`src/rtl/logic_unit_arbiter.sv`:
```
// rtl/logic_unit_arbiter.sv - two-requester arbiter in front of a shared combinational LogicUnit
//
// Purpose:
//   Accepts one operation at a time from requester 0 or requester 1, drives it
//   into the external LogicUnit for one cycle, captures the result and returns
//   it on the winning requester's response port. One transaction in flight.
//
// Optional feature macro: LU_ARB_ROUND_ROBIN_EN
//   defined   -> round-robin arbitration (pointer flips after each response)
//   undefined -> fixed priority, requester 0 wins ties
//
// Ports:
//   clk, rst                    clock, asynchronous active-high reset
//   req0_valid/req0_ready       requester 0 handshake
//   req0_A, req0_B, req0_S      requester 0 operands and logic-op select
//   req1_*                      same for requester 1
//   rsp0_valid/rsp0_ready       response 0 handshake
//   rsp0_data                   response 0 result
//   rsp1_*                      same for requester 1
//   lu_A, lu_B, lu_S            registered drive into the shared LogicUnit
//   lu_out                      LogicUnit output (combinational)
//   busy                        high while a transaction is in flight
module logic_unit_arbiter #(
  parameter int WIDTH = 32
) (
  input  logic             clk,
  input  logic             rst,
  input  logic             req0_valid,
  output logic             req0_ready,
  input  logic [WIDTH-1:0] req0_A,
  input  logic [WIDTH-1:0] req0_B,
  input  logic [1:0]       req0_S,
  input  logic             req1_valid,
  output logic             req1_ready,
  input  logic [WIDTH-1:0] req1_A,
  input  logic [WIDTH-1:0] req1_B,
  input  logic [1:0]       req1_S,
  output logic             rsp0_valid,
  input  logic             rsp0_ready,
  output logic [WIDTH-1:0] rsp0_data,
  output logic             rsp1_valid,
  input  logic             rsp1_ready,
  output logic [WIDTH-1:0] rsp1_data,
  output logic [WIDTH-1:0] lu_A,
  output logic [WIDTH-1:0] lu_B,
  output logic [1:0]       lu_S,
  input  logic [WIDTH-1:0] lu_out,
  output logic             busy
);

  typedef enum logic [1:0] {
    IDLE = 2'd0,
    EXEC = 2'd1,
    RESP = 2'd2
  } state_t;

  state_t state;
  logic   winId;     // requester owning the in-flight transaction
  logic   pickReq1;  // arbitration result while IDLE
  logic   accept;
  logic   rspDone;

`ifdef LU_ARB_ROUND_ROBIN_EN
  logic rrPtr;  // requester favoured when both are valid

  always_comb begin
    pickReq1 = 1'b0;
    if (req0_valid && req1_valid) begin
      pickReq1 = rrPtr;
    end else begin
      pickReq1 = !req0_valid;
    end
  end
`else
  always_comb begin
    pickReq1 = !req0_valid;
  end
`endif

  // Ready is gated by rst so nothing is offered while reset is held.
  assign req0_ready = !rst && (state == IDLE) && !pickReq1 && req0_valid;
  assign req1_ready = !rst && (state == IDLE) &&  pickReq1 && req1_valid;
  assign accept     = req0_ready || req1_ready;

  // Only the winner's port can be valid, so a ready on the other port is inert.
  assign rspDone = (rsp0_valid && rsp0_ready) || (rsp1_valid && rsp1_ready);

  always_ff @(posedge clk or posedge rst) begin
    if (rst) begin
      state      <= IDLE;
      winId      <= 1'b0;
      lu_A       <= '0;
      lu_B       <= '0;
      lu_S       <= '0;
      rsp0_valid <= 1'b0;
      rsp1_valid <= 1'b0;
      rsp0_data  <= '0;
      rsp1_data  <= '0;
      busy       <= 1'b0;
`ifdef LU_ARB_ROUND_ROBIN_EN
      rrPtr      <= 1'b0;
`endif
    end else begin
      case (state)
        IDLE: begin
          // Operands go straight into the LogicUnit drive registers; they
          // then hold until the next accept, so lu_* never follow req inputs.
          if (accept) begin
            winId <= pickReq1;
            lu_A  <= pickReq1 ? req1_A : req0_A;
            lu_B  <= pickReq1 ? req1_B : req0_B;
            lu_S  <= pickReq1 ? req1_S : req0_S;
            busy  <= 1'b1;
            state <= EXEC;
          end
        end
        EXEC: begin
          if (winId) begin
            rsp1_valid <= 1'b1;
            rsp1_data  <= lu_out;
          end else begin
            rsp0_valid <= 1'b1;
            rsp0_data  <= lu_out;
          end
          state <= RESP;
        end
        RESP: begin
          if (rspDone) begin
            rsp0_valid <= 1'b0;
            rsp1_valid <= 1'b0;
            rsp0_data  <= '0;
            rsp1_data  <= '0;
            busy       <= 1'b0;
            state      <= IDLE;
`ifdef LU_ARB_ROUND_ROBIN_EN
            rrPtr      <= ~winId;
`endif
          end
        end
        default: begin
          busy  <= 1'b0;
          state <= IDLE;
        end
      endcase
    end
  end

endmodule

```
`config.mk`:
```
export PLATFORM = asap7
export DESIGN_NAME = logic_unit_arbiter
export DESIGN_NICKNAME = d
export VERILOG_FILES = /design/src/rtl/logic_unit_arbiter.sv
export SDC_FILE = /design/constraint.sdc
export NUM_CORES = 1
export LEC_CHECK = 0
export ABC_AREA = 1
export BUFFER_PORTS_ARGS = -buffer_cell BUFx2_ASAP7_75t_R
export CORE_UTILIZATION = 47
export CORNER = BC
export CTS_CLUSTER_SIZE = 25
export DETAILED_ROUTE_END_ITERATION = 12
export GPL_TIMING_DRIVEN = 0
export PLACE_DENSITY = 0.79
export SKIP_CTS_REPAIR_TIMING = 1
export SLEW_MARGIN = 10
export SYNTH_ARGS = -nofsm -noshare
export SYNTH_HDL_FRONTEND = slang
export SYNTH_SLANG_ARGS = --single-unit
```
`constraint.sdc`:
```
# times in ps, capacitances in fF
create_clock -name clk -period 260 [get_ports clk]
set_input_delay 0 -clock clk [delete_from_list [all_inputs] [get_ports clk]]
set_output_delay 0 -clock clk [all_outputs]
set_load 5 [all_outputs]
```
# ---- Word level (Yosys, flattened, before mapping)
# Index checks and enable logic that the tools add are counted.
dict set report word_totals {
  reg_bits 136
  inputBits 170
  output_inout_bits 135
  word_cells 53
}
dict set report op_classes {
  eq_ne 6
  muxes 18
  bitwise 1
  n_reduce_logical 18
}
# op n
set ops {}
lappend ops {{2-to-1 mux 32 bit} 5}
lappend ops {{case mux 32 bit (2 select lines)} 2}
lappend ops {{AND reduction 3 bit} 3}
lappend ops {{inequality test 2 bit (second input constant)} 4}
lappend ops {{logical AND 1 bit} 7}
lappend ops {{2-to-1 mux 2 bit} 3}
lappend ops {{case mux 2 bit (3 select lines)} 1}
lappend ops {{2-to-1 mux 1 bit} 4}
lappend ops {{case mux 1 bit (2 select lines)} 2}
lappend ops {{AND reduction 2 bit} 2}
lappend ops {{case mux 1 bit (3 select lines)} 1}
lappend ops {{equality test 2 x 1 -> 1 bit (second input constant)} 1}
lappend ops {{equality test 2 bit (second input constant)} 1}
lappend ops {{zero test 1 bit} 2}
lappend ops {{zero test 2 bit} 1}
lappend ops {{logical OR 1 bit} 2}
lappend ops {{nonzero test 2 bit} 1}
lappend ops {{NOT 1 bit} 1}

# ---- Depth between registers and ports, before layout
# Gate-level depths: netlist of the first run.
dict set report logic_depth {
  word_depth 7
  depth_mapped 8
  ltp_nobuf 5
}

# ---- Least setup slack after synthesis of the first run
# OpenSTA, ideal clock, no wires.
dict set report synth_timing {
  path_type {reg2reg}
  startpoint {reg state[1]}
  endpoint {reg lu_B[10]}
  setup_ps 15.0
  arrival_ps 162.1
  required_time_ps 245.0
  slack_ps 83.0
  stages_incl_launch_ff 9
  n_path_buf 3
  period_less_slack_ps 177.0
  cell_sequence {DFFASRHQNx1 -> BUFx3 -> NAND2x2 -> NOR2x2 -> OAI21x1 -> BUFx3 -> BUFx2 -> NAND2x1 -> NAND2x1}
}
dict set report synth_via {
  elab_chain_len 6
  word_cells_on_any_way 8
  classes_between {reduce/logical (8)}
}
# item line_no
set synth_lines {}
lappend synth_lines {{start, declared} 57} ;# state_t state;
lappend synth_lines {{start signal, assigned} 90} ;# state <= IDLE;
lappend synth_lines {{start signal, assigned} 114} ;# state <= EXEC;
lappend synth_lines {{start signal, assigned} 125} ;# state <= RESP;
lappend synth_lines {{zero test 2 bit (*)} {81, 82, 104}}
lappend synth_lines {{logical AND 1 bit} {81, 82}}
lappend synth_lines {{logical AND 1 bit (on tied branches) (2 in series)} {81, 82}}
lappend synth_lines {{logical OR 1 bit} 83} ;# assign accept = req0_ready || req1_ready;
lappend synth_lines {{AND reduction 2 bit (no line) (*)} n/a}
lappend synth_lines {{end signal, assigned} 111} ;# lu_B <= pickReq1 ? req1_B : req0_B;
lappend synth_lines {{end, declared} 45} ;# output logic [WIDTH-1:0] lu_B,
# Every way passes the cells marked *; elsewhere a longest branch is shown, timed or not.
# A chain may end at the register's enable or synchronous reset.

# ---- Final worst setup path of the first run
dict set report layout_timing {
  startpoint {reg state[0]}
  endpoint {reg rsp0_data[13]}
}
dict set report layout_via {
  elab_chain_len 3
  word_cells_on_any_way 7
  classes_between {eq/ne (4); mux (1); reduce/logical (2)}
}
# item line_no
set layout_lines {}
lappend layout_lines {{equality test 2 bit / equality test 2 x 1 -> 1 bit (equally long branches)} 104} ;# case (state)
lappend layout_lines {{inequality test 2 bit (no line) / nonzero test 2 bit (equally long branches)} n/a}
lappend layout_lines {{AND reduction 3 bit (no line)} n/a}
lappend layout_lines {{end signal, assigned} 123} ;# rsp0_data <= lu_out;
lappend layout_lines {{end, declared} 40} ;# output logic [WIDTH-1:0] rsp0_data,
# Several ways; a longest one is shown, not always the timed one.

==> results of run 1 <==
[critical path: stages (launching register included)]
cell and delay [ps]:
DFFASRHQNx1 54, INVx1 21, AND3x1 21, BUFx2 21
BUFx2 33, NAND2x1 11, BUFx2 17, OAI21x1 5
BUFx2 15
[Yosys cell counts]
cell	count	area, sq um
AOI211x1	1	0.1750
AO21x1	3	0.2624
INVx1	207	9.054
BUFx2	36	2.624
BUFx3	8	0.6998
NOR2x1	4	0.3499
NAND2x2	1	0.1458
DFFASRHQNx1	136	51.55
OAI21x1	134	15.63
NOR2x2	1	0.1458
AOI21x1	1	0.1166
NAND3x1	1	0.1604
NAND2x1	332	29.04
AND3x1	2	0.1750
TIEHIx1	1	0.04374
AND2x2	2	0.1750
[registers in the layout, indices dropped and copies added, names as in the netlist]
| signal | flops |
|---|---|
| busy | 1 |
| winId | 1 |
| lu_B | 32 |
| rsp1_valid | 1 |
| rsp1_data | 32 |
| rsp0_valid | 1 |
| rsp0_data | 32 |
| lu_S | 2 |
| lu_A | 32 |
| state | 2 |
[cell type report]
class	count	area, sq um
clock inverters	13	2.172
inverters	207	9.083
multi-input cells	482	46.38
well taps	112	3.266
plain buffers	44	3.324
flip-flops and latches	136	51.55
fillers	1057	61.48
repair buffers	597	44.02
clock buffers	19	3.835
tie cells	136	5.949
[power by group through the flow]
| stage | Sequential [mW] | Combinational, mW | Clock (mW) |
|---|---|---|---|
| final | 1.47 | 2.51 | 0.827 |
| after global routing | 1.48 | 2.61 | 0.862 |
| after CTS | 1.46 | 2.24 | 0.836 |
| after detailed placement | 1.48 | 2.24 | 0 |
| after global placement | 1.48 | 2.22 | 0 |
| after floorplan | 1.46 | 1.62 | 0 |
[per-stage QoR]
step                      power [mW]  setup TNS [ps]
after floorplan                3.084               0
after global placement         3.700          -10603
after detailed placement       3.718               0
after CTS                      4.542               0
after global routing           4.959               0
final                          4.805               0
[kinds of logic (layout without fill, tap and decap cells)]
group           after synthesis  after routing  share of synthesized area, %
compound gates              139            139                         14.67
buf+inv                     251            880                         11.22
flops                       136            136                         46.72
other cells                   1            136                       0.03964
simple gates                343            343                         27.36
[routing by layer]
layer	vias to the layer above	share of wire, %	track usage [%]
M1	3878	-	-
M2	4943	31	21.62
M3	778	50	18.70
M4	146	16	7.019
M5	2	4.2	3.356
M6	0	0	0
M7	-	0	0
[worst max path at each step]
stage                     slack (ps)     start             to  depth (start not counted)
after floorplan                    6       rst           busy                          1
after global placement           -82       rst  rsp0_data[19]                          2
after detailed placement          65  state[1]       lu_B[13]                          7
after CTS                         58  state[1]       lu_B[13]                          7
after global routing              39  state[0]  rsp0_data[10]                          8
final                             43  state[0]  rsp0_data[13]                          8
==> results.ini, run 1 <==
[status]
outcome=finished, violations left
violations=hold timing

[run]
max-cap-violations=0

[layout]
final_common_cell=BUFx2
finalInstanceArea_sq_um=169.6
mostFrequentLayoutCells=631 x BUFx2, 332 x NAND2x1, 206 x INVx1
num_antenna_cells=0
final_nets=1791
fin_cells=1746
drive_above_1_share_pct=41.49
utilization_pct=73.39
area_delta_synth_final_pct=53.67

[clock_network]
cts_tree=done
ctsHtreeMaxLevel=4
clockBufferDepth=2
root_buffer=BUFx4
insertion_delay_ps=62
cts_made_buffers=17
cts.sinks=136
clkTransAtPathRegs_ps=14

[worst_hold_path]
worst_hold_path_type=in -> reg
hold_path_startpoint=req1_A[12]
hold_path_end=lu_A[12]
min_delay_path_depth=5

[setup_path]
r2r-end=rsp0_data[13]
critPathKind=reg -> reg
crit_required_ps=308
r2r_start=state[0]
path_max_fanout=10
r2r_slack_ps=43
critPathLaunchType=register
endpoint_kind=register
worst_r2r_path_depth=8
crit_arrival_ps=265

[placement]
dp_cells=1422
pre_cts_ws_ps=64.93
dp_hpwl_um=2043
placed_cell_area_sq_um=142.3
globalplace.congestion=0.5758
numPortBuffers=303

[power]
switching_share_pct=45.19
power_leakage_nw=86.93
powerDensity_mw_per_mm2=28340
power.net_switching_mw=2.171
p_int_mw=2.634
seqPwrFrac_pct=30.6
power_frac_clock_pct=17.2
ir_worst_vdd_mv=11.08
combPwrFrac_pct=52.2

[route]
drt_iter0_drc=96
m4_length_um=469
ant_nets=0
drc=0
wl_m2_um=925
vias_per_cell=5.582
wire_per_inst_um=1.730
num_vias=9747
wl_m3_um=1499
drt_wl_total_um=3021
dr.pass1.iters=4

[floorplan]
rows=56
die-height_um=17.32
boundaryPins=305
die_w_um=17.32
start_util_pct=47.76
core_sq_um=231.1
fp.dieArea_sq_um=300.1

[sta]
fin_ws_ps=43.26
period_share_pct=83.36
period_minus_slack_ps=216.7
slew_headroom_pct=53.64
fmax_mhz=4614
hold_ws_ps=-36.07
clock_skew_ps=4.063
rsz0062_at_grt=no
tightest_slew_ps=148.3
finalSetupViolCount=0
hold_viol=61
drv_slew=0

[synthesis]
ys_types=16
ys_ff_latch=136
synth_warnings=1
synthesis.area_sq_um=110.4
syn-instance-count=870
ys_seq_area_share_pct=46.72
avgSynthCellArea_sq_um=0.1268

[grt]
grt_pass1_vias=8106
grt_usage_pct=10.18
gr-total-overflow=0
grt_pass1_wl_um=3950
grt_max_degree=51

(Power assumes the default switching activity.)
==> inputs of run 2 (changes only) <==
--- a/config.mk
+++ b/config.mk
@@ -5,14 +5,14 @@
 export SDC_FILE = /design/constraint.sdc
 export NUM_CORES = 1
 export LEC_CHECK = 0
-export ABC_AREA = 1
+export ABC_AREA = 0
 export BUFFER_PORTS_ARGS = -buffer_cell BUFx2_ASAP7_75t_R
-export CORE_UTILIZATION = 47
+export CORE_UTILIZATION = 51
 export CORNER = BC
 export CTS_CLUSTER_SIZE = 25
 export DETAILED_ROUTE_END_ITERATION = 12
 export GPL_TIMING_DRIVEN = 0
-export PLACE_DENSITY = 0.79
+export PLACE_DENSITY = 0.83
 export SKIP_CTS_REPAIR_TIMING = 1
 export SLEW_MARGIN = 10
 export SYNTH_ARGS = -nofsm -noshare
==> constraint.sdc (replaced) <==
# times in ps, capacitances in fF
create_clock -name clk -period 225 [get_ports clk]
set_input_delay 0 -clock clk [delete_from_list [all_inputs] [get_ports clk]]
set_output_delay 0 -clock clk [all_outputs]
set_load 5 [all_outputs]
==> run 2 against run 1 <==
Against the previous run:
- critical endpoint is now lu_A[23]
- synthesized cell count shrank 16%
- final cell count down 9.9%
- critical path depth rose by 4
- the run ends with hold timing, setup timing unresolved
- first-iteration DRC count rose to 2.6 times the previous value
- critical path type is now in -> reg
- register-to-register slack worse by 32 ps
==> results.ini, run 2 <==
[clock_network]
cts.sinks=136
clockBufferDepth=2
ctsHtreeMaxLevel=4
cts_tree=done
clkTransAtPathRegs_ps=13
cts_made_buffers=17
root_buffer=BUFx4
insertion_delay_ps=61

[sta]
hold_ws_ps=-61.54
finalSetupViolCount=2
hold_viol=144
tightest_slew_ps=94.71
fmax_mhz=4369
slew_headroom_pct=70.40
period_minus_slack_ps=228.9
drv_slew=0
period_share_pct=101.7
fin_ws_ps=-3.866
clock_skew_ps=3.254

[synthesis]
ys_types=21
async_flop_share_pct=100.0
synth_warnings=1
yosys-top-cells-area=DFFASRHQNx1 51%, INVx1 8.7%, AO22x1 8.3%, AOI21x1 7.6%, OA211x2 7.6%
yosysMostFrequentCell=INVx1
synth_top_area_cell=DFFASRHQNx1
ys_ff_latch=136
ys_seq_area_share_pct=50.80
synth_flop_cell=DFFASRHQNx1
syn-instance-count=735
synth_top_area_share_pct=50.80
ys_top_cells_by_count=201 x INVx1, 136 x DFFASRHQNx1, 68 x NAND2x1
avgSynthCellArea_sq_um=0.1381
synthesis.area_sq_um=101.5

[grt]
gr-total-overflow=0
grt_max_degree=138
grt_usage_pct=11.84
grt_pass1_vias=7786
grt_pass1_wl_um=3933

[layout]
fin_cells=1574
fill_cells=796
mostFrequentLayoutCells=609 x BUFx2, 201 x INVx1, 136 x DFFASRHQNx1, 136 x TIEHIx1, 68 x NAND2x1
final_nets=1629
drive_above_1_share_pct=49.25
utilization_pct=81.36
area_delta_synth_final_pct=54.98
final_common_cell=BUFx2
num_antenna_cells=0

[floorplan]
die-height_um=16.11
rows=51
die_w_um=16.11
start_util_pct=52.50
boundaryPins=305
core_sq_um=193.3
fp.dieArea_sq_um=259.4

[placement]
dp_hpwl_um=2021
dp_cells=1276
globalplace.congestion=0.5648
pre_cts_ws_ps=-38.72
numPortBuffers=304

[route]
dr.pass1.iters=4
vias_per_cell=6.241
m4_length_um=507
wl_m3_um=1512
drc=0
wire_per_inst_um=1.963
num_vias=9823
ant_nets=0
top_layer_used=M5
wl_m2_um=882
drt_wl_total_um=3090
drt_iter0_drc=248

[power]
ir_worst_vdd_mv=5.466
power_leakage_nw=93.84
powerDensity_mw_per_mm2=11370
power_mw=1.788

[setup_path]
crit_arrival_ps=273
critPathKind=in -> reg
endpoint_kind=register
critPathLaunchType=input pin
crit_required_ps=269
path_max_fanout=67

[run]
max-cap-violations=0

[status]
outcome=finished, violations left
violations=hold timing, setup timing

[worst_hold_path]
worst_hold_path_type=in -> async

## run 2: logic make-up after synthesis
logic type      synth area share, %
other cells                 0.04310
buf+inv                       12.86
simple gates                  12.14
flops                         50.80
compound gates                24.16
## run 2: power by group
group / leakage [nW] / switching [mW] / internal (mW)
Sequential: 15.6 / 0 / 0.635
Combinational: 73.9 / 0.118 / 0.133
Clock: 4.35 / 0.409 / 0.494
## run 2: routing by layer
| metal | GRT usage, % | up-vias |
|---|---|---|
| M1 | - | 3613 |
| M2 | 24.41 | 5078 |
| M3 | 21.63 | 952 |
| M4 | 7.950 | 180 |
| M5 | 5.121 | 0 |
| M6 | 0 | 0 |
| M7 | 0 | - |
## run 2: metrics by stage
stage / cell area (sq um) / setup TNS [ps]
global route: 157.3 / -23.14
global placement: 132.6 / -2268
CTS: 137.4 / 0
detailed placement: 132.6 / -2168
finish: 157.3 / -6.982
floorplan: 107.4 / 0
## run 2: worst max-delay path, stage by stage
cell	delay, ps
BUFx2	13
INVx4	10
BUFx16f	22
BUFx16f	36
AND3x2	30
NAND2x2	17
INVx3	10
BUFx2	22
OA211x2	29
BUFx2	15
AOI21x1	8
BUFx2	15
## run 2: worst paths after layout
kind                             from           end  slack (ps)  depth (start not counted)
setup / recovery                  rst      lu_A[23]          -4                         12
min in group clk           req0_A[13]      lu_A[13]         -37                          4
hold / removal                    rst  rsp0_data[8]         -62                          2
max in group asynchronous         rst      lu_A[14]         167                          4
hold reg to reg               lu_B[7]       lu_B[7]          39                          1
setup reg to reg             state[1]      lu_A[23]          11                          8
## run 2: final cells by class
class	count	area [sq um]	share of cell area [%]
Inverter	206	9.127	5.803
Timing Repair Buffer	570	42.05	26.73
Clock inverter	12	1.094	0.6952
Sequential cell	136	51.55	32.78
Tap cell	102	2.974	1.891
Buffer	49	3.951	2.512
Clock buffer	20	3.747	2.382
Tie cell	136	5.949	3.782
Multi-Input combinational cell	343	36.84	23.42
==> inputs of run 3 (changes only) <==
--- a/config.mk
+++ b/config.mk
@@ -6,7 +6,7 @@
 export NUM_CORES = 1
 export LEC_CHECK = 0
 export ABC_AREA = 0
-export BUFFER_PORTS_ARGS = -buffer_cell BUFx2_ASAP7_75t_R
+export BUFFER_PORTS_ARGS = -buffer_cell BUFx3_ASAP7_75t_R
 export CORE_UTILIZATION = 51
 export CORNER = BC
 export CTS_CLUSTER_SIZE = 25
@@ -18,3 +18,4 @@
 export SYNTH_ARGS = -nofsm -noshare
 export SYNTH_HDL_FRONTEND = slang
 export SYNTH_SLANG_ARGS = --single-unit
+export TNS_END_PERCENT = 30
==> run 3 against run 2 <==
Against the previous run:
- the flow finishes with violations (hold timing)
- critical path depth is 4 lower
- sequential power about the same
- worst setup slack better by 12 ps
- register-to-register slack worse by 2 ps
- die area did not move
- highest routed layer unchanged
- hold slack gained 24 ps
==> results.ini, run 3 (same netlist as run 2, synthesis figures left out) <==
[layout]
area_delta_synth_final_pct=59.60
final_common_cell=BUFx3
final_nets=1627
num_antenna_cells=0
drive_above_1_share_pct=49.11
mostFrequentLayoutCells=310 x BUFx3, 301 x BUFx2, 201 x INVx1
fill_cells=823

[sta]
drv_slew=0
clock_skew_ps=3.902
period_share_pct=96.19
fmax_mhz=4621
hold_viol=71
hold_ws_ps=-37.10
fin_ws_ps=8.574
slew_headroom_pct=71.35
tightest_slew_ps=91.67
finalSetupViolCount=0
period_minus_slack_ps=216.4

[setup_path]
r2r-end=lu_B[4]
cp-endpoint=lu_B[4]
critPathLaunchType=register
crit_arrival_ps=265
endpoint_kind=register
max_stage_delay_ps=58
path_buf_inv=4
worstSetupStartpoint=state[1]
cp_top_family=buffers and inverters
path_max_fanout=10
cpMostUsedCell=BUFx2
crit_slowest_cell=DFFASRHQNx1
critPathKind=reg -> reg
cp_num_cells=8
worst_r2r_path_depth=8
crit_chain=AND3x2 -> NAND2x2 -> INVx3 -> BUFx2 -> OA211x2 -> BUFx2 -> AOI21x1 -> BUFx2
r2r_start=state[1]
r2r_slack_ps=9
crit_required_ps=273

[grt]
gr-total-overflow=0
grt_max_degree=138
grt_pass1_wl_um=3999
grt_pass1_vias=7772
grt_usage_pct=12.05

[route]
m4_length_um=515
ant_nets=0
drc=0
dr.pass1.iters=4
wl_m3_um=1574
drt_wl_total_um=3210
vias_per_cell=6.273
wl_m2_um=928
wire_per_inst_um=2.045
num_vias=9848
drt_iter0_drc=217

[floorplan]
core_sq_um=193.3
boundaryPins=305
rows=51
die_w_um=16.11
die-height_um=16.11
fp.dieArea_sq_um=259.4
start_util_pct=52.50

[power]
power_mw=1.894
power.net_switching_mw=0.5143
p_int_mw=1.379
switching_share_pct=27.16
ir_worst_vdd_mv=5.665
powerDensity_mw_per_mm2=11690
power_leakage_nw=103.8
power_frac_clock_pct=52.0
seqPwrFrac_pct=33.5
combPwrFrac_pct=14.5

[clock_network]
clkTransAtPathRegs_ps=13
insertion_delay_ps=62
cts.sinks=136
cts_tree=done
ctsHtreeMaxLevel=4
cts_made_buffers=17
root_buffer=BUFx4
clockBufferDepth=2

[run]
max-cap-violations=0

[status]
outcome=finished, violations left
violations=hold timing

[placement]
numPortBuffers=304
pre_cts_ws_ps=-40.06
dp_hpwl_um=2051
globalplace.congestion=0.5720

[worst_hold_path]
worst_hold_path_type=in -> reg

[run 3: cell types whose count changed in the layout (fill, tap and decap cells not counted)]
| cell | change |
|---|---|
| BUFx3 | +304 |
| BUFx2 | -308 |
| INVx5 | -3 |
| BUFx12 | +4 |
| INVx3 | -1 |
[run 3: per-layer routing]
layer,share of wire (%),vias up,global-route usage [%]
M5,6.0,0,5.634
M6,0,0,0
M7,0,-,0
M1,-,3607,-
M4,16,180,7.920
M2,29,5178,25.39
M3,49,883,21.35
[run 3: how the worst min path moves through the flow]
stage                    start       endpoint  slack (ps)  cells after the start
floorplan           lu_out[10]  rsp1_data[10]           4                      1
global route        req1_B[13]       lu_B[13]         -38                      4
finish              req1_A[14]       lu_A[14]         -37                      4
detailed placement  lu_out[17]  rsp1_data[17]          15                      2
CTS                  lu_out[8]   rsp0_data[8]         -51                      2
global placement    lu_out[17]  rsp0_data[17]          15                      2
[run 3: power groups by stage]
stage / logic (mW) / registers, mW / clock network (mW)
after global placement: 0.178 / 0.652 / 0
after floorplan: 0.0763 / 0.651 / 0
after global routing: 0.286 / 0.635 / 1.01
after CTS: 0.180 / 0.637 / 0.977
after detailed placement: 0.180 / 0.652 / 0
final: 0.275 / 0.635 / 0.984
[run 3: area by class of cell]
cell class              count  area (sq um)  share of cell area, %
clock inverters             8        0.7144                 0.4410
inverters                 206         9.127                  5.635
tie cells                 136         5.949                  3.672
well taps                 102         2.974                  1.836
plain buffers              49         3.951                  2.439
repair buffers            568         46.34                  28.60
clock buffers              22         4.534                  2.799
flip-flops and latches    136         51.55                  31.83
multi-input cells         343         36.84                  22.75
[run 3: worst register-to-register path, delay by kind of cell (launching register included)]
kind / cells / stage delay [ps]
flops: 1 / 58
compound gates: 2 / 41
buf+inv: 4 / 63
simple gates: 2 / 43
[run 3: metrics by stage]
stage               cell area (sq um)  utilization (%)  setup TNS, ps  hold slack [ps]  std cells
floorplan                       107.4                -              0            3.735        870
global placement                137.0            70.86          -1974            15.25       1276
detailed placement              137.0            70.86          -2247            15.43       1276
CTS                             142.2            73.57              0           -50.51       1306
global route                    162.0            83.79         -7.478           -38.45       1570
finish                          162.0            83.79              0           -37.10       1570
